Note: the PDK is modified. The flow below ran on IHP SG13G2 with a modified .lib file, in which the cells' delays, pin capacitances and power were randomly rescaled. The results are therefore not those of the original IHP SG13G2. The other PDK files (.lef, .gds, wire RC) are unchanged.

File: src/rtl/vid_pattern_gen_if.sv
// vid_pattern_gen_if: Avalon-ST video stream bundle (24-bit beats, sop/eop, ready latency 0)
// Ports: data[23:0], valid, sop, eop (source -> sink); ready (sink -> source)
interface vid_pattern_gen_if;
    logic [23:0] data;
    logic        valid;
    logic        sop;
    logic        eop;
    logic        ready;
    modport master (output data, valid, sop, eop, input ready);
    modport slave (input data, valid, sop, eop, output ready);
endinterface

File: src/rtl/vid_pattern_gen.sv
// vid_pattern_gen: Avalon-ST video test pattern source (solid, bars, checkerboard, moving gradient)
// Ports: clk_65 pixel clock, reset async active-high, enable run request, pattern_sel/solid_rgb
// pattern controls, dout stream master, frame_count completed packets, busy FSM not idle.
// Macro VID_PATTERN_CTRL_PKT_EN adds a control packet (width/height/progressive) before each frame.
module vid_pattern_gen #(
    parameter int H_ACTIVE = 1024,
    parameter int V_ACTIVE = 768
) (
    input  logic              clk_65,
    input  logic              reset,
    input  logic              enable,
    input  logic [1:0]        pattern_sel,
    input  logic [23:0]       solid_rgb,
    vid_pattern_gen_if.master dout,
    output logic [15:0]       frame_count,
    output logic              busy
);
    localparam logic [11:0] X_LAST = 12'(H_ACTIVE - 1);
    localparam logic [11:0] Y_LAST = 12'(V_ACTIVE - 1);
    localparam logic [8:0] BAR_LAST = 9'(H_ACTIVE / 8 - 1);

`ifdef VID_PATTERN_CTRL_PKT_EN
    typedef enum logic [2:0] {IDLE, CTRL_HDR, CTRL_DATA, VID_HDR, PIXELS} state_t;
    localparam state_t FIRST = CTRL_HDR;
    localparam logic [23:0] FIRST_HDR = 24'h00000F;
    localparam logic [15:0] W = 16'(H_ACTIVE);
    localparam logic [15:0] HH = 16'(V_ACTIVE);
    // one nibble per symbol, symbol 0 in the low byte
    function automatic logic [23:0] ctrl_beat(input logic [1:0] b);
        return b == 2'd0 ? {4'h0, W[7:4], 4'h0, W[11:8], 4'h0, W[15:12]} :
               b == 2'd1 ? {4'h0, HH[11:8], 4'h0, HH[15:12], 4'h0, W[3:0]} :
                           {8'h03, 4'h0, HH[3:0], 4'h0, HH[7:4]};
    endfunction
`else
    typedef enum logic [1:0] {IDLE, VID_HDR, PIXELS} state_t;
    localparam state_t FIRST = VID_HDR;
    localparam logic [23:0] FIRST_HDR = 24'h000000;
`endif

    function automatic logic [23:0] pix(input logic [1:0] sel, input logic [23:0] rgb,
                                        input logic [7:0] grad, input logic chk, input logic [2:0] bar);
        return sel == 2'd0 ? rgb :
               sel == 2'd1 ? {{8{~bar[1]}}, {8{~bar[2]}}, {8{~bar[0]}}} :
               sel == 2'd2 ? (chk ? 24'h000000 : 24'hFFFFFF) : {3{grad}};
    endfunction

    state_t      state_q;
    logic [23:0] data_q;
    logic        valid_q;
    logic        sop_q;
    logic        eop_q;
    logic [15:0] frame_count_q;
    logic [11:0] x_q, y_q, x_d, y_d;
    logic [8:0]  bar_cnt_q, bar_cnt_d;
    logic [2:0]  bar_q, bar_d;
    logic [1:0]  sel_q;
    logic [23:0] rgb_q;
    logic        xfer, launch, last_x, bar_wrap;

    always_comb begin
        xfer = valid_q && dout.ready;
        // back-to-back: the next header is loaded on the same edge the EOP leaves
        launch = enable && (state_q == IDLE || (state_q == PIXELS && xfer && eop_q));
        last_x = x_q == X_LAST;
        bar_wrap = bar_cnt_q == BAR_LAST;
        x_d = last_x ? 12'd0 : x_q + 12'd1;
        y_d = last_x ? y_q + 12'd1 : y_q;
        bar_cnt_d = (last_x || bar_wrap) ? 9'd0 : bar_cnt_q + 9'd1;
        bar_d = last_x ? 3'd0 : bar_wrap ? bar_q + 3'd1 : bar_q;
    end

    always_ff @(posedge clk_65 or posedge reset) begin
        if (reset) begin
            state_q <= IDLE;
            data_q <= '0;
            valid_q <= 1'b0;
            sop_q <= 1'b0;
            eop_q <= 1'b0;
            frame_count_q <= '0;
            x_q <= '0;
            y_q <= '0;
            bar_cnt_q <= '0;
            bar_q <= '0;
            sel_q <= '0;
            rgb_q <= '0;
        end else begin
            if (xfer && eop_q && state_q == PIXELS)
                frame_count_q <= frame_count_q + 16'd1;
            if (launch) begin
                state_q <= FIRST;
                valid_q <= 1'b1;
                sop_q <= 1'b1;
                eop_q <= 1'b0;
                data_q <= FIRST_HDR;
            end else if (xfer) begin
                case (state_q)
`ifdef VID_PATTERN_CTRL_PKT_EN
                    CTRL_HDR: begin
                        state_q <= CTRL_DATA;
                        x_q <= '0;
                        data_q <= ctrl_beat(2'd0);
                        sop_q <= 1'b0;
                    end
                    // x_q counts control beats 0..2; eop rides on beat 2
                    CTRL_DATA: begin
                        x_q <= x_q + 12'd1;
                        state_q <= x_q[1] ? VID_HDR : CTRL_DATA;
                        data_q <= x_q[1] ? 24'h000000 : ctrl_beat(x_q[1:0] + 2'd1);
                        sop_q <= x_q[1];
                        eop_q <= x_q[0];
                    end
`endif
                    VID_HDR: begin
                        state_q <= PIXELS;
                        sel_q <= pattern_sel;
                        rgb_q <= solid_rgb;
                        x_q <= '0;
                        y_q <= '0;
                        bar_cnt_q <= '0;
                        bar_q <= '0;
                        data_q <= pix(pattern_sel, solid_rgb, frame_count_q[7:0], 1'b0, 3'd0);
                        sop_q <= 1'b0;
                        eop_q <= 1'b0;
                    end
                    PIXELS: begin
                        if (eop_q) begin
                            state_q <= IDLE;
                            valid_q <= 1'b0;
                            sop_q <= 1'b0;
                            eop_q <= 1'b0;
                        end else begin
                            x_q <= x_d;
                            y_q <= y_d;
                            bar_cnt_q <= bar_cnt_d;
                            bar_q <= bar_d;
                            data_q <= pix(sel_q, rgb_q, x_d[7:0] + frame_count_q[7:0], x_d[5] ^ y_d[5], bar_d);
                            eop_q <= x_d == X_LAST && y_d == Y_LAST;
                        end
                    end
                    default: ;
                endcase
            end
        end
    end

    assign dout.data = data_q;
    assign dout.valid = valid_q;
    assign dout.sop = sop_q;
    assign dout.eop = eop_q;
    assign frame_count = frame_count_q;
    assign busy = state_q != IDLE;
endmodule

File: src/flat_wrapper.sv
// flat-port wrapper written by rule: the top's interface ports become plain ports
module vid_pattern_gen_flat 
#(
    parameter int H_ACTIVE = 1024,
    parameter int V_ACTIVE = 768
)
  (clk_65, reset, enable, pattern_sel, solid_rgb, frame_count, busy, dout_data, dout_valid, dout_sop, dout_eop, dout_ready);
  vid_pattern_gen_if dout_i ();
  input  logic clk_65;
  input  logic reset;
  input  logic enable;
  input  logic [1:0] pattern_sel;
  input  logic [23:0] solid_rgb;
  output logic [15:0] frame_count;
  output logic busy;
  output wire logic [$bits(dout_i.data)-1:0] dout_data;
  output wire logic [$bits(dout_i.valid)-1:0] dout_valid;
  output wire logic [$bits(dout_i.sop)-1:0] dout_sop;
  output wire logic [$bits(dout_i.eop)-1:0] dout_eop;
  input wire logic [$bits(dout_i.ready)-1:0] dout_ready;
  assign dout_data = dout_i.data;
  assign dout_valid = dout_i.valid;
  assign dout_sop = dout_i.sop;
  assign dout_eop = dout_i.eop;
  assign dout_i.ready = dout_ready;
  vid_pattern_gen #(.H_ACTIVE(H_ACTIVE), .V_ACTIVE(V_ACTIVE)) u_core (.clk_65(clk_65), .reset(reset), .enable(enable), .pattern_sel(pattern_sel), .solid_rgb(solid_rgb), .dout(dout_i), .frame_count(frame_count), .busy(busy));
endmodule
File: config.mk
export PLATFORM = ihp-sg13g2
export DESIGN_NAME = vid_pattern_gen_flat
export DESIGN_NICKNAME = d
export VERILOG_FILES = /design/src/rtl/vid_pattern_gen_if.sv /design/src/rtl/vid_pattern_gen.sv /design/src/flat_wrapper.sv
export SDC_FILE = /design/constraint.sdc
export NUM_CORES = 1
export LEC_CHECK = 0
export ABC_AREA = 1
export ABC_CLOCK_PERIOD_IN_PS = 1600
export BUFFER_PORTS_ARGS = -buffer_cell sg13g2_buf_4
export CORE_MARGIN = 25
export CORE_UTILIZATION = 30
export CTS_CLUSTER_DIAMETER = 100
export CTS_CLUSTER_SIZE = 5
export DETAILED_ROUTE_END_ITERATION = 10
export LIB_FILES = /design/modified/sg13g2_stdcell_typ_1p20V_25C.lib
export PLACE_DENSITY = 0.55
export SYNTH_ARGS = -nofsm -noshare
export SYNTH_HDL_FRONTEND = slang
export SYNTH_SLANG_ARGS = --single-unit
File: constraint.sdc
create_clock -name clk_65 -period 1.6 [get_ports clk_65]
set_clock_uncertainty 0.05 [all_clocks]
set_input_delay 0 -clock clk_65 [delete_from_list [all_inputs] [get_ports clk_65]]
set_output_delay 0 -clock clk_65 [all_outputs]
set_load 0.01 [all_outputs]
File: ihp-sg13g2_excerpts/config.mk
# Excerpt of ihp-sg13g2/config.mk
# A value set with ?= is a default, which the design's own settings replace.
export DONT_USE_CELLS += \
sg13g2_lgcp_1 \
sg13g2_sighold \
sg13g2_slgcp_1 \
sg13g2_dfrbp_2
export CORE_MARGIN ?= 17.5
export PLACE_DENSITY ?= 0.65
export MIN_ROUTING_LAYER    ?= Metal2
export MAX_ROUTING_LAYER    ?= Metal5
File: ihp-sg13g2_excerpts/tech.lef
# Excerpt of ihp-sg13g2/lef/sg13g2_tech.lef
LAYER Metal1
  TYPE ROUTING ;
  DIRECTION HORIZONTAL ;
  PITCH 0.42 ;
  WIDTH 0.16 ;
END Metal1
LAYER Metal2
  TYPE ROUTING ;
  DIRECTION VERTICAL ;
  PITCH 0.48 ;
  WIDTH 0.20 ;
END Metal2
LAYER Metal3
  TYPE ROUTING ;
  DIRECTION HORIZONTAL ;
  PITCH 0.42 ;
  WIDTH 0.20 ;
END Metal3
LAYER Metal4
  TYPE ROUTING ;
  DIRECTION VERTICAL ;
  PITCH 0.48 ;
  WIDTH 0.20 ;
END Metal4
LAYER Metal5
  TYPE ROUTING ;
  DIRECTION HORIZONTAL ;
  PITCH 0.42 ;
  WIDTH 0.20 ;
END Metal5
# Excerpt of ihp-sg13g2/lef/sg13g2_stdcell.lef
SITE CoreSite
  CLASS CORE ;
  SIZE 0.48 BY 3.78 ;
END CoreSite
File: ihp-sg13g2_excerpts/setRC.tcl
# Excerpt of ihp-sg13g2/setRC.tcl
# Resistance in kohm and capacitance in pF, per um of wire. Final timing uses extracted values instead.
set_layer_rc -layer Metal2 -resistance 2.53519E-03 -capacitance 1.69121E-04
set_layer_rc -layer Metal3 -resistance 1.54329E-03 -capacitance 1.82832E-04
set_layer_rc -layer Metal4 -resistance 6.31424E-04 -capacitance 1.66454E-04
set_layer_rc -layer Metal5 -resistance 6.84051E-04 -capacitance 8.57431E-05
set_wire_rc -signal -resistance 2.07259E-03 -capacitance 1.73072E-04
set_wire_rc -clock -resistance 2.48603E-03 -capacitance 1.44812E-04
File: ihp-sg13g2_excerpts/modified/cells.lib
/* Modified .lib (not the original IHP SG13G2 values) */
/* Excerpt of the modified library that the flow read. It holds, for a selection of cell families,
   the type with the most instances after synthesis of run 1. It also covers part of the worst setup
   path after layout of run 1. Some of that path's arcs have their delay table, with only the index
   points near the path's slews and loads. Where several tables fit an arc's edges, the slowest sets
   its delay; tables that set no delay on this path are left out. The other tables are samples, cut
   to their first index points. Everything else is left out. */
/* /design/modified/sg13g2_stdcell_typ_1p20V_25C.lib (modified) */
library (sg13g2_stdcell_typ_1p20V_25C) {
  delay_model : table_lookup;
  capacitive_load_unit (1,pf);
  leakage_power_unit : "1pW";
  time_unit : "1ns";
  voltage_unit : "1V";
  nom_voltage : 1.2;
  power_lut_template (POWER_7x7ds1) {
    variable_1 : input_transition_time;
    variable_2 : total_output_net_capacitance;
  }
  lu_table_template (TIMING_DELAY_7x7ds1) {
    variable_1 : input_net_transition;
    variable_2 : total_output_net_capacitance;
  }
  power_lut_template (passive_POWER_7x1ds1) {
    variable_1 : input_transition_time;
  }
  cell (sg13g2_a21oi_1) {
    area : 9.072;
    cell_leakage_power : 119.056;
    pin (Y) {
      direction : "output";
      function : "!((A1*A2)+B1)";
      timing () {
        related_pin : "A1";
        timing_sense : negative_unate;
        timing_type : combinational;
        cell_rise (TIMING_DELAY_7x7ds1) {
          index_1 ("0.0186, 0.0966, 0.174");
          index_2 ("0.001, 0.0234, 0.039");
          values ( \
            "0.0450338, 0.171555, 0.257987", \
            "0.0697419, 0.202716, 0.289554", \
            "0.0832671, 0.228914, 0.316858" \
          );
        }
      }
    }
    pin (A1) {
      direction : "input";
      capacitance : 0.00346601;
      rise_capacitance : 0.00343381;
      fall_capacitance : 0.00349821;
    }
    pin (A2) {
      direction : "input";
      capacitance : 0.00350691;
      rise_capacitance : 0.00356019;
      fall_capacitance : 0.00345363;
    }
    pin (B1) {
      direction : "input";
      capacitance : 0.00331003;
      rise_capacitance : 0.00339112;
      fall_capacitance : 0.00322896;
    }
  }
  cell (sg13g2_and2_1) {
    area : 9.072;
    cell_leakage_power : 170.636;
    pin (X) {
      direction : "output";
      function : "(A*B)";
    }
    pin (A) {
      direction : "input";
      capacitance : 0.0022883;
      rise_capacitance : 0.00228993;
      fall_capacitance : 0.00228667;
    }
    pin (B) {
      direction : "input";
      capacitance : 0.00228251;
      rise_capacitance : 0.00233055;
      fall_capacitance : 0.00223447;
    }
  }
  cell (sg13g2_and4_2) {
    area : 16.3296;
    pin (X) {
      direction : "output";
      function : "(A*B*C*D)";
      timing () {
        related_pin : "B";
        timing_sense : positive_unate;
        timing_type : combinational;
        cell_rise (TIMING_DELAY_7x7ds1) {
          index_1 ("0.0186, 0.0966, 0.174");
          index_2 ("0.001, 0.0468, 0.078");
          values ( \
            "0.077924, 0.12768, 0.15133", \
            "0.0933875, 0.143111, 0.166983", \
            "0.106528, 0.156815, 0.180737" \
          );
        }
      }
    }
    pin (A) {
      direction : "input";
      capacitance : 0.0021363;
      rise_capacitance : 0.00212846;
      fall_capacitance : 0.00214416;
    }
    pin (B) {
      direction : "input";
      capacitance : 0.00224332;
      rise_capacitance : 0.00227855;
      fall_capacitance : 0.0022081;
    }
    pin (C) {
      direction : "input";
      capacitance : 0.00224135;
      rise_capacitance : 0.00228491;
      fall_capacitance : 0.00219779;
    }
    pin (D) {
      direction : "input";
      capacitance : 0.00224739;
      rise_capacitance : 0.00229942;
      fall_capacitance : 0.00219536;
    }
  }
  cell (sg13g2_buf_1) {
    area : 7.2576;
    cell_leakage_power : 156.65;
    pin (X) {
      direction : "output";
      function : "A";
    }
    pin (A) {
      direction : "input";
      capacitance : 0.00183335;
      rise_capacitance : 0.00185711;
      fall_capacitance : 0.00180958;
    }
  }
  cell (sg13g2_buf_2) {
    area : 9.072;
    pin (X) {
      direction : "output";
      function : "A";
      timing () {
        related_pin : "A";
        timing_sense : positive_unate;
        timing_type : combinational;
        cell_fall (TIMING_DELAY_7x7ds1) {
          index_1 ("0.0186, 0.0966");
          index_2 ("0.001, 0.0468");
          values ( \
            "0.0427334, 0.0857976", \
            "0.0681301, 0.112104" \
          );
        }
      }
    }
    pin (A) {
      direction : "input";
      capacitance : 0.0021216;
      rise_capacitance : 0.00215703;
      fall_capacitance : 0.00208617;
    }
  }
  cell (sg13g2_dfrbpq_1) {
    area : 48.9888;
    cell_leakage_power : 479.885;
    pin (Q) {
      direction : "output";
      function : "IQ";
      timing () {
        related_pin : "CLK";
        timing_sense : non_unate;
        timing_type : rising_edge;
        cell_fall (TIMING_DELAY_7x7ds1) {
          index_1 ("0.0186, 0.0966");
          index_2 ("0.0234, 0.039");
          values ( \
            "0.171477, 0.199859", \
            "0.202419, 0.230914" \
          );
        }
      }
    }
    pin (CLK) {
      direction : "input";
      capacitance : 0.00235423;
      rise_capacitance : 0.00252395;
      fall_capacitance : 0.00215622;
      internal_power () {
        rise_power (passive_POWER_7x1ds1) {
          index_1 ("0.0186, 0.0966, 0.174");
          values ( \
            "0.0100526, 0.00970106, 0.00972508" \
          );
        }
      }
    }
    pin (D) {
      direction : "input";
      capacitance : 0.00120668;
      rise_capacitance : 0.0011981;
      fall_capacitance : 0.00121526;
    }
    pin (RESET_B) {
      direction : "input";
      capacitance : 0.00432366;
      rise_capacitance : 0.0043321;
      fall_capacitance : 0.00431662;
    }
    ff (IQ,IQN) {
      clear : "RESET_B'";
      clocked_on : "CLK";
      next_state : "D";
    }
  }
  cell (sg13g2_inv_1) {
    area : 5.4432;
    cell_leakage_power : 50.4026;
    pin (Y) {
      direction : "output";
      function : "!(A)";
    }
    pin (A) {
      direction : "input";
      capacitance : 0.00275275;
      rise_capacitance : 0.00280243;
      fall_capacitance : 0.00270308;
    }
  }
  cell (sg13g2_inv_2) {
    area : 7.2576;
    pin (Y) {
      direction : "output";
      function : "!(A)";
      timing () {
        related_pin : "A";
        timing_sense : negative_unate;
        timing_type : combinational;
        cell_fall (TIMING_DELAY_7x7ds1) {
          index_1 ("0.0186, 0.0966");
          index_2 ("0.001, 0.0468");
          values ( \
            "0.0102087, 0.0422835", \
            "0.0201887, 0.0691769" \
          );
        }
      }
    }
    pin (A) {
      direction : "input";
      capacitance : 0.00544788;
      rise_capacitance : 0.00554534;
      fall_capacitance : 0.00535042;
    }
  }
  cell (sg13g2_nand2_1) {
    area : 7.2576;
    cell_leakage_power : 83.683;
    pin (Y) {
      direction : "output";
      function : "!(A*B)";
      internal_power () {
        related_pin : "B";
        rise_power (POWER_7x7ds1) {
          index_1 ("0.0186, 0.0966");
          index_2 ("0.001, 0.0234");
          values ( \
            "0.0012468, 0.0013411", \
            "0.00114929, 0.00125409" \
          );
        }
      }
    }
    pin (A) {
      direction : "input";
      capacitance : 0.00277049;
      rise_capacitance : 0.00281053;
      fall_capacitance : 0.00273045;
    }
    pin (B) {
      direction : "input";
      capacitance : 0.002859;
      rise_capacitance : 0.00297219;
      fall_capacitance : 0.00274579;
    }
  }
  cell (sg13g2_nand4_1) {
    area : 10.8864;
    pin (Y) {
      direction : "output";
      function : "!(A*B*C*D)";
      timing () {
        related_pin : "A";
        timing_sense : negative_unate;
        timing_type : combinational;
        cell_fall (TIMING_DELAY_7x7ds1) {
          index_1 ("0.0186, 0.0966, 0.174");
          index_2 ("0.001, 0.0234");
          values ( \
            "0.051428, 0.212589", \
            "0.0749554, 0.242551", \
            "0.0915327, 0.272471" \
          );
        }
      }
    }
    pin (A) {
      direction : "input";
      capacitance : 0.00275619;
      rise_capacitance : 0.00278637;
      fall_capacitance : 0.002726;
    }
    pin (B) {
      direction : "input";
      capacitance : 0.00288993;
      rise_capacitance : 0.0029827;
      fall_capacitance : 0.00279714;
    }
    pin (C) {
      direction : "input";
      capacitance : 0.00290791;
      rise_capacitance : 0.00301288;
      fall_capacitance : 0.00280293;
    }
    pin (D) {
      direction : "input";
      capacitance : 0.00287937;
      rise_capacitance : 0.00299642;
      fall_capacitance : 0.00276232;
    }
  }
  cell (sg13g2_nor2_1) {
    area : 7.2576;
    cell_leakage_power : 122.727;
    pin (Y) {
      direction : "output";
      function : "!(A+B)";
    }
    pin (A) {
      direction : "input";
      capacitance : 0.00328393;
      rise_capacitance : 0.00325315;
      fall_capacitance : 0.00331471;
    }
    pin (B) {
      direction : "input";
      capacitance : 0.00315258;
      rise_capacitance : 0.00323219;
      fall_capacitance : 0.00307297;
    }
  }
  cell (sg13g2_nor3_2) {
    area : 16.3296;
    pin (Y) {
      direction : "output";
      function : "!(A+B+C)";
      timing () {
        related_pin : "B";
        timing_sense : negative_unate;
        timing_type : combinational;
        cell_rise (TIMING_DELAY_7x7ds1) {
          index_1 ("0.0186, 0.0966, 0.174");
          index_2 ("0.001, 0.0468");
          values ( \
            "0.0478762, 0.199352", \
            "0.0660403, 0.220881", \
            "0.0768157, 0.240259" \
          );
        }
      }
    }
    pin (A) {
      direction : "input";
      capacitance : 0.00622047;
      rise_capacitance : 0.00614942;
      fall_capacitance : 0.00629151;
    }
    pin (B) {
      direction : "input";
      capacitance : 0.00621194;
      rise_capacitance : 0.00621016;
      fall_capacitance : 0.00621372;
    }
    pin (C) {
      direction : "input";
      capacitance : 0.0060176;
      rise_capacitance : 0.0062026;
      fall_capacitance : 0.00583258;
    }
  }
  cell (sg13g2_o21ai_1) {
    area : 9.072;
    cell_leakage_power : 89.9144;
    pin (Y) {
      direction : "output";
      function : "!((A1+A2)*B1)";
      timing () {
        related_pin : "A1";
        timing_sense : negative_unate;
        timing_type : combinational;
        cell_rise (TIMING_DELAY_7x7ds1) {
          index_1 ("0.0186, 0.0966");
          index_2 ("0.001, 0.0234, 0.039");
          values ( \
            "0.0454522, 0.152066, 0.225069", \
            "0.0648368, 0.174102, 0.247297" \
          );
        }
      }
      internal_power () {
        related_pin : "B1";
        rise_power (POWER_7x7ds1) {
          index_1 ("0.0186, 0.0966, 0.174");
          index_2 ("0.001, 0.0234");
          values ( \
            "0.00141543, 0.00184466", \
            "0.00128725, 0.0016474", \
            "0.00141118, 0.0015265" \
          );
        }
      }
    }
    pin (A1) {
      direction : "input";
      capacitance : 0.00316926;
      rise_capacitance : 0.00325633;
      fall_capacitance : 0.00308218;
    }
    pin (A2) {
      direction : "input";
      capacitance : 0.00314016;
      rise_capacitance : 0.00331589;
      fall_capacitance : 0.00296444;
    }
    pin (B1) {
      direction : "input";
      capacitance : 0.00301705;
      rise_capacitance : 0.00310164;
      fall_capacitance : 0.00293246;
    }
  }
  cell (sg13g2_or2_1) {
    area : 9.072;
    cell_leakage_power : 79.2775;
    pin (X) {
      direction : "output";
      function : "(A+B)";
      timing () {
        related_pin : "A";
        timing_sense : positive_unate;
        timing_type : combinational;
        cell_rise (TIMING_DELAY_7x7ds1) {
          index_1 ("0.0186, 0.0966");
          index_2 ("0.001, 0.0234");
          values ( \
            "0.0293107, 0.0636173", \
            "0.0486358, 0.0832146" \
          );
        }
      }
    }
    pin (A) {
      direction : "input";
      capacitance : 0.001975;
      rise_capacitance : 0.00196744;
      fall_capacitance : 0.00198255;
    }
    pin (B) {
      direction : "input";
      capacitance : 0.0018377;
      rise_capacitance : 0.00187917;
      fall_capacitance : 0.00179622;
    }
  }
  cell (sg13g2_xnor2_1) {
    area : 14.5152;
    cell_leakage_power : 157.761;
    pin (Y) {
      direction : "output";
      function : "!(A^B)";
    }
    pin (A) {
      direction : "input";
      capacitance : 0.00567801;
      rise_capacitance : 0.00571153;
      fall_capacitance : 0.00564449;
    }
    pin (B) {
      direction : "input";
      capacitance : 0.00513919;
      rise_capacitance : 0.00516071;
      fall_capacitance : 0.00511768;
    }
  }
  cell (sg13g2_xor2_1) {
    area : 14.5152;
    pin (X) {
      direction : "output";
      function : "(A^B)";
      timing () {
        related_pin : "B";
        timing_sense : positive_unate;
        timing_type : combinational;
        when : "!A";
        cell_rise (TIMING_DELAY_7x7ds1) {
          index_1 ("0.0186, 0.0966, 0.174");
          index_2 ("0.001, 0.0234");
          values ( \
            "0.0516526, 0.140309", \
            "0.0732614, 0.163417", \
            "0.0879529, 0.178161" \
          );
        }
      }
    }
    pin (A) {
      direction : "input";
      capacitance : 0.00580272;
      rise_capacitance : 0.00587179;
      fall_capacitance : 0.00573365;
    }
    pin (B) {
      direction : "input";
      capacitance : 0.00518697;
      rise_capacitance : 0.00526894;
      fall_capacitance : 0.00510499;
    }
  }
}
Results with the modified .lib:
-- Yosys cells after proc, flatten, opt, wreduce, memory -nomap -nowiden
Cells that the tools add are included.
- reductions and logical operators: 24
- add/subtract/negate cells: 6
- bitwise logic cells: 5
- mux-type cells: 39
- equality and inequality tests: 13
- operators with widths (cell ; count):
    $mux 24 ; 10
    $mux 12 ; 4
    $pmux 12 s2 ; 2
    $pmux 24 s2 ; 1
    $eq 12x10->1 const B ; 3
    $add 12x1->12 const B ; 2
    $mux 9 ; 2
    $pmux 9 s2 ; 1
    $add 16x1->16 const B ; 1
    $reduce_and 3->1 ; 4
    $reduce_bool 2->1 ; 5
    $add 9x1->9 const B ; 1
    $eq 9x7->1 const B ; 1
    $mux 1 ; 9
    $mux 3 ; 3
    $add 8x8->8 ; 1
    $logic_and 1x1->1 ; 7
    $eq 2x1->1 const B ; 3
    $eq 2x2->1 const B ; 3
    $logic_not 2->1 ; 3
    $mux 2 ; 3
    $pmux 3 s2 ; 1
    $not 1->1 ; 4
    $pmux 1 s2 ; 2
    other kinds (10) ; 11
- input port bits: 30
- output and inout bits: 44
- register bits: 107

-- Depth between registers and ports, before layout
Gate-level depths: netlist of run 1.
- depth after elaboration: 11
- mapped depth: 20
- gate-level depth less buffers: 17

-- Worst setup path before layout of run 1
Ideal clock, no wire load.
- path type: register to register
- start point: reg u_core.x_q[0]
- end point: reg u_core.data_q[16] (netlist: u_core.dout.data[16])
- clock period less this slack: 1331 ps
- data arrival time: 1189 ps
- cell stages (with the launch flop): 21
- buffers on the path: 6
- path slack: 269 ps
- cells stage by stage: dfrbpq_1 buf_8 and2_2 nor2b_2 and2_1 and3_1 and3_1 buf_2 and2_1 buf_8 and4_1 buf_8 and3_1 xnor2_1 or2_1 and3_1 buf_4 buf_4 nor3_1 o21ai_1 and2_1
- word-level cells in the longest chain between the ends: 11
- ends and longest elaborated chain (element ; RTL line ; source):
    start, declared ; vid_pattern_gen.sv:53 ; logic [11:0] x_q, y_q, x_d, y_d;
    start signal, assigned ; vid_pattern_gen.sv:80 ; x_q <= '0;
    start signal, assigned ; vid_pattern_gen.sv:117 ; x_q <= '0;
    start signal, assigned ; vid_pattern_gen.sv:132 ; x_q <= x_d;
    parallel branches: the longest is 5 deep, another holds $add 12x1->12 ; n/a ;
    $mux 24 (*) ; vid_pattern_gen.sv:43 ; sel == 2'd1 ? {{8{~bar[1]}}, {8{~bar[2]}}, {8{~bar[0]}}} :
    $mux 24 (*) ; vid_pattern_gen.sv:42 ; return sel == 2'd0 ? rgb :
    $mux 24 (*) ; vid_pattern_gen.sv:126 ; if (eop_q) begin
    $pmux 24 s2 (*) ; vid_pattern_gen.sv:96 ; case (state_q)
    $mux 24 (*) ; vid_pattern_gen.sv:95 ; end else if (xfer) begin
    $mux 24 (*) ; vid_pattern_gen.sv:89 ; if (launch) begin
    end signal, assigned ; vid_pattern_gen.sv:121 ; data_q <= pix(pattern_sel, solid_rgb, frame_count_q[7:0], 1'b0, 3'd0);
    end signal, assigned ; vid_pattern_gen.sv:136 ; data_q <= pix(sel_q, rgb_q, x_d[7:0] + frame_count_q[7:0], x_d[5] ^ y_d[5], bar_d);
    end, declared ; vid_pattern_gen.sv:48 ; logic [23:0] data_q;
Every way passes the cells marked *. The select of a mux whose other input is x is not followed.
A chain may end at the register's enable or synchronous reset.

-- Final worst setup path of run 1
- start point: reg u_core.state_q[0]
- end point: reg u_core.frame_count_q[15] (netlist: u_core.frame_count[15])
- word-level cells in the longest chain between the ends: 2
- ends and longest elaborated chain (element ; RTL line ; source):
    start, declared ; vid_pattern_gen.sv:47 ; state_t state_q;
    start signal, assigned ; vid_pattern_gen.sv:74 ; state_q <= IDLE;
    start signal, assigned ; vid_pattern_gen.sv:90 ; state_q <= FIRST;
    start signal, assigned ; vid_pattern_gen.sv:114 ; state_q <= PIXELS;
    $eq 2x2->1 ; vid_pattern_gen.sv:87 ; if (xfer && eop_q && state_q == PIXELS)
    $logic_and 1x1->1 ; vid_pattern_gen.sv:87 ;
    end signal, assigned ; vid_pattern_gen.sv:88 ; frame_count_q <= frame_count_q + 16'd1;
    end, declared ; vid_pattern_gen.sv:52 ; logic [15:0] frame_count_q;
No other way between the ends.

-- Use of the excerpt's cells after synthesis of run 1
- cells by type (library cell ; count ; area (sq um)):
    o21ai_1 ; 116 ; 1052.4
    dfrbpq_1 ; 106 ; 5192.8
    inv_1 ; 89 ; 484.4
    nand2_1 ; 72 ; 522.5
    nor2_1 ; 63 ; 457.2
    a21oi_1 ; 37 ; 335.7
    and2_1 ; 36 ; 326.6
    xnor2_1 ; 33 ; 479.0
    buf_1 ; 27 ; 196.0
    xor2_1 ; 8 ; 116.1
    nand4_1 ; 5 ; 54.4
    nor3_2 ; 2 ; 32.7
    or2_1 ; 2 ; 18.1
    and4_2 ; 1 ; 16.3
    buf_2 ; 1 ; 9.1
    inv_2 ; 1 ; 7.3
    types not in the excerpt (18) ; 127 ; 1369.8
    total ; 726 ; 10670.4

-- Worst setup path after layout of run 1, arc by arc
With extracted wires. A load is pins plus wire; the timer also models wire resistance, so a delay can differ from the table's value at that load.
- path type: register to register
- clock arrival at the launching flip-flop: 0.1832 ns
- arc by arc (library cell ; arc ; transitions ; wire delay to the input (ns) ; slew at the input (ns) ; load (pF) ; cell delay (ns) ; arrival at the output (ns)):
    dfrbpq_1 ; CLK->Q ; rise->fall ; 0.0000 ; 0.0180 ; 0.0235 ; 0.1713 ; 0.3545
    nor2_2 ; A->Y ; fall->rise ; 0.0002 ; 0.0640 ; 0.0257 ; 0.0967 ; 0.4515
    inv_4 ; A->Y ; rise->fall ; 0.0003 ; 0.0896 ; 0.0282 ; 0.0323 ; 0.4840
    nor2_2 ; B->Y ; fall->rise ; 0.0002 ; 0.0228 ; 0.0083 ; 0.0405 ; 0.5247
    inv_1 ; A->Y ; rise->fall ; 0.0001 ; 0.0376 ; 0.0063 ; 0.0227 ; 0.5475
    nor2_2 ; B->Y ; fall->rise ; 0.0000 ; 0.0166 ; 0.0230 ; 0.0717 ; 0.6193
    inv_2 ; A->Y ; rise->fall ; 0.0004 ; 0.0827 ; 0.0207 ; 0.0379 ; 0.6575
    nor2_2 ; B->Y ; fall->rise ; 0.0005 ; 0.0287 ; 0.0146 ; 0.0563 ; 0.7143
    nand2_2 ; A->Y ; rise->fall ; 0.0002 ; 0.0584 ; 0.0137 ; 0.0622 ; 0.7767
    nor2_2 ; B->Y ; fall->rise ; 0.0001 ; 0.0536 ; 0.0101 ; 0.0521 ; 0.8289
    nand4_1 ; A->Y ; rise->fall ; 0.0001 ; 0.0462 ; 0.0046 ; 0.0859 ; 0.9149
    buf_2 ; A->X ; fall->fall ; 0.0000 ; 0.0861 ; 0.0251 ; 0.0874 ; 1.0023
    nor3_2 ; B->Y ; fall->rise ; 0.0008 ; 0.0361 ; 0.0290 ; 0.1445 ; 1.1476
    and4_2 ; B->X ; rise->rise ; 0.0010 ; 0.1552 ; 0.0164 ; 0.1201 ; 1.2687
    nand2_2 ; A->Y ; rise->fall ; 0.0001 ; 0.0335 ; 0.0134 ; 0.0539 ; 1.3228
    nor2b_2 ; A->Y ; fall->rise ; 0.0001 ; 0.0514 ; 0.0154 ; 0.0622 ; 1.3850
    and3_1 ; A->X ; rise->rise ; 0.0002 ; 0.0611 ; 0.0094 ; 0.0678 ; 1.4530
    xor2_1 ; B->X ; rise->rise ; 0.0000 ; 0.0275 ; 0.0015 ; 0.0560 ; 1.5090
- data arrival time: 1.5090 ns
- data required time: 1.6397 ns
- path slack: 0.1307 ns

Results with the modified .lib:
==> results of run 1 <==
-- final cells by class --
class,instances,share of cell area [%]
flip-flops and latches,106,39.6
multi-input cells,494,35.3
repair buffers,168,15.2
clock buffers,17,5.71
inverters,92,3.91
clock inverters,6,0.249
-- cell families after synthesis --
family	after synthesis	synth area share, %
AO/OA/AOI/OAI	163	14.2
AND/OR/NAND/NOR	290	23.7
flip-flops	106	48.7
XOR/XNOR	41	5.58
buffers and inverters	126	7.89
-- tightest hold or removal path: stages --
cell and delay (ns):
sg13g2_buf_4 0.04, sg13g2_nor2b_1 0.09, sg13g2_a21o_1 0.09
-- worst paths after layout --
kind	start	to	slack (ns)	depth (start not counted)
worst max-delay path	u_core.state_q[0]	u_core.frame_count[15]	0.13	17
worst max register to register	u_core.state_q[0]	u_core.frame_count[15]	0.13	17
worst min-delay path	enable	u_core.dout.valid	0.02	3
max in group asynchronous	reset	u_core.dout.data[9]	1.10	5
worst min register to register	u_core.frame_count[15]	u_core.frame_count[15]	0.16	1
min in group asynchronous	reset	u_core.bar_cnt_q[4]	0.03	3
-- power groups by stage --
stage	Clock, mW	Sequential, mW	Combinational [mW]
final	1.60	4.29	2.54
after global routing	1.72	4.34	2.90
after CTS	1.64	4.29	2.57
after detailed placement	0	4.31	2.53
after global placement	0	4.31	2.52
after floorplan	0	4.31	1.52
-- synth_stat cells --
cell / n / area share, %
sg13g2_o21ai_1: 116 / 9.9
sg13g2_dfrbpq_1: 106 / 49
sg13g2_inv_1: 89 / 4.5
sg13g2_nand2_1: 72 / 4.9
sg13g2_nor2_1: 63 / 4.3
sg13g2_a21oi_1: 37 / 3.1
sg13g2_and2_1: 36 / 3.1
sg13g2_xnor2_1: 33 / 4.5
sg13g2_nor3_1: 32 / 2.7
sg13g2_buf_1: 27 / 1.8
sg13g2_nand2b_1: 26 / 2.2
sg13g2_and3_1: 13 / 1.5
sg13g2_a21o_1: 9 / 1.1
sg13g2_nand3_1: 8 / 0.68
sg13g2_xor2_1: 8 / 1.1
sg13g2_nor2_2: 7 / 0.71
sg13g2_nor2b_1: 6 / 0.51
sg13g2_nor4_1: 6 / 0.61
sg13g2_nand4_1: 5 / 0.51
sg13g2_buf_8: 4 / 0.88
sg13g2_and4_1: 3 / 0.41
sg13g2_nand2_2: 3 / 0.31
sg13g2_buf_4: 2 / 0.27
sg13g2_inv_4: 2 / 0.20
sg13g2_nor2b_2: 2 / 0.24
sg13g2_nor3_2: 2 / 0.31
sg13g2_or2_1: 2 / 0.17
sg13g2_a22oi_1: 1 / 0.10
sg13g2_and2_2: 1 / 0.10
sg13g2_and4_2: 1 / 0.15
sg13g2_buf_2: 1 / 0.085
sg13g2_inv_2: 1 / 0.068
sg13g2_nand2b_2: 1 / 0.14
sg13g2_nand3b_1: 1 / 0.12
-- state kept, by name, summed over array words and instances (netlist names) --
register	count
u_core.bar_q	3
u_core.dout.data	24
u_core.state_q	2
u_core.sel_q	2
u_core.x_q	12
u_core.dout.eop	1
u_core.rgb_q	24
u_core.bar_cnt_q	9
u_core.y_q	12
u_core.frame_count	16
u_core.dout.valid	1
-- metal layers --
layer | vias up | GRT usage (%)
Metal1 | 2744 | -
Metal2 | 2356 | 13.5
Metal3 | 74 | 9.64
Metal4 | 0 | 0
Metal5 | - | 0
-- timing repair --
item	in CTS	in global routing
gates resized for setup	0	0
setup buffers	0	1
endpoints found under the setup margin	0	3
hold endpoints to repair	33	0
hold buffers	27	0
-- cell usage in the layout (no fill, tap or decap), types with 2 or more instances in the layout --
cell	count
sg13g2_or2_1	2
sg13g2_buf_1	64
sg13g2_nor4_1	6
sg13g2_nor2_2	7
sg13g2_nor2b_2	2
sg13g2_and2_1	36
sg13g2_nand2_1	72
sg13g2_and3_1	13
sg13g2_a21oi_1	37
sg13g2_dlygate4sd3_1	27
sg13g2_nand4_1	5
sg13g2_nor2b_1	6
sg13g2_and4_1	3
sg13g2_nand3_1	8
sg13g2_nor2_1	63
sg13g2_xor2_1	8
sg13g2_buf_16	16
sg13g2_nor3_2	2
sg13g2_inv_1	95
sg13g2_nand2b_1	26
sg13g2_buf_2	4
sg13g2_nor3_1	32
sg13g2_dfrbpq_1	106
sg13g2_buf_4	73
sg13g2_xnor2_1	33
sg13g2_o21ai_1	116
sg13g2_nand2_2	3
sg13g2_a21o_1	9
sg13g2_inv_4	2
==> results.txt, run 1 <==
At the worst endpoint, the required time is 1.64 ns. The wire length on Metal4 came out at 551 um. CTS saw 106 sinks.

The sequential group share of total power is 50.8%. The switching power of the nets is 2.62 mW. The count of cell types in the netlist is 34. The number of max-fanout violations in the final report is 1. The total overflow reported by the global router came out at 0. The number of placed instances, taps included is 832. The final setup violation count came out at 0.

The slew at the pin with the worst max-slew slack is 0.388 ns. The floorplan step defined a core boundary enclosing 34800 um^2. The critical path in this run is classified as flop to flop. The wire length on Metal2 came out at 12600 um.

The maximum vdd ir drop came out at 14.5 mV. The kind of cell with the highest combined delay along the critical path is simple AND/OR/NAND/NOR gates. The pre-antenna-repair detailed-routing pass consisted of 5 iterations. The via count of the first global-routing pass is 5444.

The x dimension of the die came out at 239 um. Across the run, the number of max-cap violations was 0. The total area of sequential cells is 5190 um^2. The static leakage is 1470 nW.

The setup slack after placement came out at 0.0302 ns. After layout, the design draws a total of 8.43 mW. The routed length on Metal3 is 11400 um.

The net count of the finished layout came out at 909. The total negative setup slack is 0 ns. The min-delay analysis places its worst path in the category input port to flop. For this design, the slowest cell found on the critical path is sg13g2_dfrbpq_1. Clock-pin slew was measured on the worst setup and hold paths at 0.02 ns. TritonCTS built the clock tree. The area used by multi-input combinational logic is 4640 um^2. The routed via count divided by cell count came out at 5.86.

Once the floorplan was initialized, standard cells occupied 30.7% of the core. STA classifies the critical path endpoint as a flop. The fraction of power spent switching nets is 31.0%.

The tightest slew margin relative to the limit is 84.5%. The gate count after technology mapping came out at 726. The clock latency reported for the late side of the worst-skew pair came out at 0.19 ns. The share of post-route cells with drive strength above 1 is 12.9%.

The final reports fail on max-fanout violations. Fill cells in the final layout number 2227. The number of register bits inferred by synthesis is 106. The maximum clock insertion buffer count is 2. The number of warnings printed during yosys synthesis is 1. The area growth from synthesis to layout is 23.0%. The final-layout worst hold slack is 0.0215 ns.

For this block, the initial DRC count from the detailed router was 225. The placed instances occupy a cell area of 11900 um^2. The via count of the routed design is 5174. The HPWL after detailed placement is 19500 um.

The antenna cell count is 0. The worst setup path is launched from a flop. The flow ran to the end, but the final reports show violations. Entering global routing, the biggest net connects 17 pins.

Walking the worst path, the cells encountered are nor2_2 -> inv_4 -> nor2_2 -> inv_1 -> nor2_2 -> inv_2 -> nor2_2 -> nand2_2 -> nor2_2 -> nand4_1 -> buf_2 -> nor3_2 -> and4_2 -> nand2_2 -> nor2b_2 -> and3_1 -> xor2_1. The share of the clock period used by the worst path after layout is 91.8%. The hold violation total from the final report is 0. The total standard cell area after synthesis is 10700 um^2.

The total nets after synthesis came out at 756. The routed length per instance came out at 27.7 um. The largest stage delay on the critical path came out at 0.17 ns.

Among the stages of the critical path, the cell type that occurs most often is sg13g2_nor2_2. With fillers left out, the area of the finished cells amounts to 13100 um^2. The global router's overall resource usage is 5.70%. The die outline height came out at 239 um. The number of rows created at floorplan came out at 49. The share of total power in combinational logic came out at 30.2%. The uppermost layer routed is Metal4.

Static timing analysis puts the maximum clock frequency at 681 MHz. Setup slack on the critical path of the routed design comes to 0.131 ns. The number of primary I/O pins is 74. The first global-routing pass estimated 37000 um of wire. The mean instance size in the synthesized netlist is 14.7 um^2. Sequential cells were found to cover 48.7% of the synthesized design area. The tree is rooted in a sg13g2_buf_8. The final routed DRC violation total is 0. The post-layout minimum cycle time is 1.47 ns. Together, buffers and inverters on the worst path number 4. The inserted tap cell count came out at 0.

The routed design has 24500 um of wire. The proportion of power drawn by the clock network came out at 19.0%. The internal portion of total power is 5.81 mW. The area of the die is 56900 um^2. The depth of the CTS H-tree came out at 4. The number of clock buffers inserted by TritonCTS is 17. The number of antenna violations at the first check in global routing came out at 0.

The final number of max-transition violations came out at 0. The final cell count without fillers is 883. The arrival time of data at the critical path endpoint is 1.51 ns.

The count of buffers added on input and output ports is 73. The utilization of the core after routing is 37.8%. The power per cell area is 643 nW/um^2. The maximum fanout along the worst path came out at 5. The weighted congestion reported at the end of routability-driven placement is 0.495. The count of nets left with antenna violations once routing finished came out at 0.
(Power assumes the default switching activity.)
==> run 2, diff against run 1 <==
Settings changed: CORE_ASPECT_RATIO set to 1.2.
Results with the modified .lib:
==> results.txt, run 2 (synthesis gave the netlist of run 1 again) <==
The flow ran to the end, but the final reports show violations. The checks that failed: max-fanout violations. In this run the power density over the cells is 643 nW/um^2. The worst register-to-register path ends at u_core.dout.data[6]. The x dimension of the die is 222 um. The tightest min-delay check is of the input port to flop type. The weighted congestion reported at the end of routability-driven placement is 0.518. The clock latency reported for the late side of the worst-skew pair came out at 0.18 ns.

The number of antenna violations at the first check in global routing came out at 0. The inserted tap cell count came out at 0. The slew at the pin with the worst max-slew slack is 0.391 ns.

Data on the critical path is required at its endpoint by 1.64 ns. The net count of the finished layout came out at 902. Setup repair after global routing left no endpoint under its margin. The number of clock buffers inserted by TritonCTS is 17. The maximum fanout along the worst path came out at 8. The static leakage is 1480 nW.

For hold timing, the worst endpoint is u_core.frame_count[1]. The count of clock tree sinks is 106. The worst setup path is launched from a flop.

The count of buffers inserted at the top-level ports is 73. The final setup violation count is 0. The maximum vdd ir drop is 7.49 mV. The pre-antenna-repair detailed-routing pass consisted of 4 iterations.

After the first detailed-routing iteration, the DRC count stood at 281. The maximum number of pins on one net before global-route repair is 17. The final antenna-violating net count is 0. The number of max-fanout violations in the final report came out at 1.

The peak clock frequency supported by timing is 690 MHz. The worst-case register-to-register setup slack is 0.15 ns. Leaving out fill and tap cells, the most frequent cell in the layout is sg13g2_o21ai_1.

The critical path class is flop to flop. The worst reg2reg path startpoint is u_core.x_q[0]. On the final layout, the worst hold slack is 0.0331 ns.

The wire length of the first global-routing pass is 36700 um. The final routed DRC violation total came out at 0. Leaving out fill and tap cells, the most frequent cells in the layout are sg13g2_o21ai_1, sg13g2_dfrbpq_1, sg13g2_inv_1, sg13g2_buf_4, sg13g2_nand2_1.

Measured against its own limit, the worst slew margin works out to 84.4%. The count of cells along the worst register-to-register path came out at 15. TritonCTS built the clock tree. The depth of the CTS H-tree is 4. The effective utilization at floorplan is 30.5%. After clock tree synthesis, the clock-pin slew on the worst setup and hold paths is 0.02 ns. The final wirelength is 24300 um.

The hold violation total from the final report came out at 0. Dividing the detail-routed wire length by the instance count gives 27.7 um. The number of setup buffers added after CTS is 0. The antenna cell count is 0.

After detailed routing, the number of vias per cell comes to 5.90. The tree is rooted in a sg13g2_buf_8. The worst hold path begins at dout_ready. The total core area came out at 35000 um^2.

The final number of max-transition violations is 0. The die covers 57000 um^2. Measured on the finished design, the core utilization comes to 37.4%. The arrival time of data at the critical path endpoint is 1.49 ns. The die outline height came out at 257 um. The area growth from synthesis to layout is 22.6%. The max capacitance violation total is 0.

The total overflow reported by the global router is 0. Counting along the longest clock path gives a buffer depth of 2. The total negative setup slack is 0 ns. The share of post-route cells with drive strength above 1 came out at 13.2%. The share of the clock period used by the worst path after layout came out at 90.6%.

The global router's overall resource usage came out at 5.81%. The half-perimeter wire length after placement is 19300 um. The element type at the critical path end is a flop.

Total power for the finished layout comes to 8.41 mW. The number of rows created at floorplan is 54. The number of primary I/O pins came out at 74. The via count of the routed design came out at 5171.

The post-layout minimum cycle time came out at 1.45 ns. The via count of the first global-routing pass came to 5325. Counting instances, the worst hold path has a depth of 6.
run 2: cell types whose count changed in the layout (fill, tap and decap cells not counted):
cell             previous run  this run
sg13g2_buf_1               64        56
sg13g2_dfrbpq_1           106       105
sg13g2_buf_2                4         5
sg13g2_dfrbpq_2             0         1
run 2: critical path, cell delays in order (launching register included):
cell and delay (ns):
sg13g2_dfrbpq_2 0.18, sg13g2_and2_2 0.06, sg13g2_nor2b_2 0.08, sg13g2_and2_1 0.06
sg13g2_and3_1 0.08, sg13g2_and3_1 0.08, sg13g2_and2_1 0.09, sg13g2_and4_1 0.11
sg13g2_and3_1 0.07, sg13g2_xnor2_1 0.08, sg13g2_or2_1 0.04, sg13g2_and3_1 0.11
sg13g2_buf_2 0.11, sg13g2_nor3_1 0.04, sg13g2_o21ai_1 0.08, sg13g2_and2_1 0.05
run 2: repair_timing:
item                                    CTS  global route
endpoints found under the hold margin    31             0
hold buffers                             27             0
endpoints found under the setup margin    0            16
gates resized for setup                   0             3
run 2: per-stage QoR:
stage,setup slack [ns],cells,area [um^2]
after floorplan,0.269,726,10700
after global placement,0.125,826,11800
after detailed placement,0.0901,826,11800
after CTS,0.0895,876,13100
after global routing,0.0288,876,13100
final,0.151,876,13100
run 2: cell type report:
type / count / area [um^2]
repair buffers: 161 / 1950
clock buffers: 17 / 749
inverters: 92 / 513
fillers: 2244 / 21900
multi-input cells: 494 / 4640
flip-flops and latches: 106 / 5190
clock inverters: 6 / 32.7
run 2: how the worst max path moves through the flow:
stage / cells after the start / from / end
after global routing: 14 / u_core.bar_cnt_q[0] / u_core.dout.data[21]
after CTS: 15 / u_core.x_q[0] / u_core.dout.data[6]
final: 15 / u_core.x_q[0] / u_core.dout.data[6]
after detailed placement: 15 / u_core.x_q[0] / u_core.dout.data[6]
after floorplan: 20 / u_core.x_q[0] / u_core.dout.data[16]
after global placement: 15 / u_core.x_q[0] / u_core.dout.data[6]
run 2: metal layers:
layer   up-vias  track usage (%)  routed length, um
Metal2     2339             14.7              13100
Metal5        -                0                  0
Metal1     2729                -                  -
Metal4        0            0.108                629
Metal3      103             9.03              10500
run 2: report_power, final:
group / switching (mW) / internal (mW) / total [mW]
clock: 0.683 / 0.898 / 1.58
sequential: 0.220 / 4.07 / 4.30
combinational: 1.70 / 0.834 / 2.53
==> run 3, diff against run 2 <==
Settings changed: CORE_MARGIN 25 to not set.
Results with the modified .lib:
==> results.txt, run 3 (synthesis gave the netlist of run 1 again) <==
On the final layout, the worst hold slack is 0.0156 ns. The total negative setup slack is 0 ns. The half-perimeter wire length after placement came out at 18700 um. Counting every sink on the clock net gives 106. The final wirelength came out at 23700 um. The total power consumption of the routed design came out at 8.43 mW. The area used by multi-input combinational logic is 4640 um^2. The area growth from synthesis to layout is 23.1%. Setup repair after global routing left no endpoint under its margin.

The final number of max-transition violations is 0. The final routed DRC violation total came out at 0. The number of antenna diodes in the final layout is 0.

STA classifies the critical path endpoint as a flop. The worst register-to-register path has a depth of 16. The x dimension of the die is 207 um. In this run the worst path has a maximum fanout of 8. The maximum number of pins on one net before global-route repair is 17.

The power per cell area came out at 642 nW/um^2. The worst-case register-to-register setup slack is 0.16 ns. The number of buffers and inverters on the critical path is 2. The filler cell count in the final layout is 2262. The final critical path takes up 90.1% of the cycle. The via count of the first global-routing pass came out at 5247.

The count of buffers inserted at the top-level ports is 73. The post-route netlist has 12.8% of its cells at a drive strength greater than 1. The setup slack of the critical path after layout is 0.159 ns. Internal power comes to 5.82 mW. The number of antenna violations at the first check in global routing came to 0.

The share of total power in combinational logic came out at 30.1%. The largest individual stage delay along the critical path comes from the cell sg13g2_dfrbpq_1. The final cell count without fillers came out at 884. The proportion of power drawn by the clock network came out at 18.9%. The utilization of the core after routing is 37.5%. The depth of the CTS H-tree came out at 4. The finished cells cover 13100 um^2.

Clock latency on the worst-skew pair, taken at its later pin, is 0.19 ns. The via count of the routed design came out at 5211. The die outline height came out at 242 um. Routability-driven placement finished with a final weighted congestion of 0.468. The cell family contributing the most delay on the critical path is simple AND/OR/NAND/NOR gates.

The path category of the worst min-delay check is input port to flop. Leaving out fill and tap cells, the most frequent cell in the layout is sg13g2_o21ai_1. The final setup violation count is 0. The post-layout minimum cycle time is 1.44 ns. The die covers 50100 um^2. The number of post-CTS setup repair buffers is 0. After floorplanning, the core was sized to cover 35100 um^2. For the worst setup path, the data required time is 1.64 ns.

The peak clock frequency supported by timing is 694 MHz. Across the VDD grid, the largest voltage drop is 5.53 mV. The number of placed instances, taps included is 833. The placed cell area came out at 11900 um^2. The maximum clock insertion buffer count came out at 2. The hold violation total from the final report came out at 0. The clock-pin slew of the registers on the worst-case setup and hold paths came out at 0.02 ns. The worst setup path is launched from a flop. The path with the worst hold slack has its endpoint at u_core.state_q[1]. The number of max-fanout violations in the final report came out at 1.

The total area of sequential cells is 5190 um^2. The first-pass detailed-route iteration total is 4. The number of rows created at floorplan is 54. The flow ran to the end, but the final reports show violations. The fraction of power spent switching nets is 30.9%. The sequential group share of total power came out at 51.1%. TritonCTS created 17 clock buffers. The number of stages on the worst hold path came out at 4. TritonCTS built the clock tree. The slew at the pin with the worst max-slew slack is 0.312 ns.

The number of hold buffers added after cts came out at 28. The capture instance of the worst register-to-register path is u_core.dout.data[15]. Traced cell by cell, the critical path runs through and2_2 -> nor2b_2 -> and2_1 -> and3_1 -> and3_1 -> and2_1 -> and4_1 -> and3_1 -> xnor2_1 -> or2_1 -> and3_1 -> buf_2 -> inv_1 -> and3_1 -> o21ai_1 -> and2_1. The number of cells upsized or downsized after cts is 0. Dividing the detail-routed wire length by the instance count gives 26.8 um. The net count of the finished layout came out at 910.

For this run, the slowest stage of the critical path takes 0.20 ns. The effective utilization at floorplan came out at 30.4%. The total overflow reported by the global router is 0. Summed over all cells, the static leakage comes to 1480 nW.

The max capacitance violation total came out at 0. 74 I/O pins were placed. The inserted tap cell count is 0.

The switching power of the nets is 2.61 mW. The origin of the worst min-delay path is dout_ready. In the layout the commonest cells are sg13g2_o21ai_1, sg13g2_dfrbpq_1, sg13g2_inv_1, sg13g2_buf_4, sg13g2_nand2_1. The root buffer cell is sg13g2_buf_8. The critical path class is flop to flop. The worst reg2reg path startpoint is u_core.x_q[0]. The cell that appears most often on the critical path is sg13g2_and3_1. The final reports fail on max-fanout violations. Global routing consumed, over all layers together, 6.42% of the routing resources.

Prior to clock tree synthesis, the placed netlist has a worst setup slack of 0.163 ns. Dividing the detail-routed via count by the number of cells gives 5.89. The detailed router finished its first iteration with 258 violations.

The wire length of the first global-routing pass is 35800 um. The arrival time of data at the critical path endpoint came out at 1.48 ns. Measured against its own limit, the worst slew margin works out to 87.5%. The final antenna-violating net count is 0.
run 3: cell type report:
class                      count  share of cell area (%)
inverter                      92                    3.91
sequential                   106                    39.5
timing repair buffer         169                    15.3
clock inverter                 6                   0.249
multi-input combinational    494                    35.3
clock buffer                  17                    5.70
run 3: how the worst max path moves through the flow:
| stage | from | endpoint | slack (ns) | depth (start not counted) |
|---|---|---|---|---|
| 2_1_floorplan | u_core.x_q[0] | u_core.dout.data[16] | 0.27 | 20 |
| 3_3_place_gp | u_core.state_q[0] | u_core.dout.data[13] | 0.18 | 14 |
| 3_5_place_dp | u_core.x_q[0] | u_core.dout.data[15] | 0.16 | 16 |
| 4_1_cts | u_core.x_q[0] | u_core.dout.data[15] | 0.15 | 16 |
| 5_1_grt | u_core.x_q[0] | u_core.dout.data[2] | 0.02 | 15 |
| 6_report | u_core.x_q[0] | u_core.dout.data[15] | 0.16 | 16 |
run 3: worst register-to-register path: stages (launching register included):
cell and delay [ns]:
sg13g2_dfrbpq_1 0.20, sg13g2_and2_2 0.07, sg13g2_nor2b_2 0.08, sg13g2_and2_1 0.06
sg13g2_and3_1 0.07, sg13g2_and3_1 0.08, sg13g2_and2_1 0.09, sg13g2_and4_1 0.10
sg13g2_and3_1 0.07, sg13g2_xnor2_1 0.08, sg13g2_or2_1 0.04, sg13g2_and3_1 0.10
sg13g2_buf_2 0.10, sg13g2_inv_1 0.03, sg13g2_and3_1 0.04, sg13g2_o21ai_1 0.05
sg13g2_and2_1 0.04
run 3: power groups by stage:
stage / combinational [mW] / sequential, mW / clock (mW)
finish: 2.53 / 4.31 / 1.59
floorplan: 1.52 / 4.31 / 0
CTS: 2.56 / 4.31 / 1.63
detailed placement: 2.52 / 4.32 / 0
global route: 2.89 / 4.35 / 1.71
global placement: 2.51 / 4.33 / 0
run 3: layer usage:
layer | GRT usage (%) | routed length (um) | vias to the layer above
Metal4 | 0.0700 | 620 | 0
Metal2 | 16.4 | 13000 | 2390
Metal3 | 9.79 | 10000 | 74
Metal5 | 0 | 0 | -
Metal1 | - | - | 2747
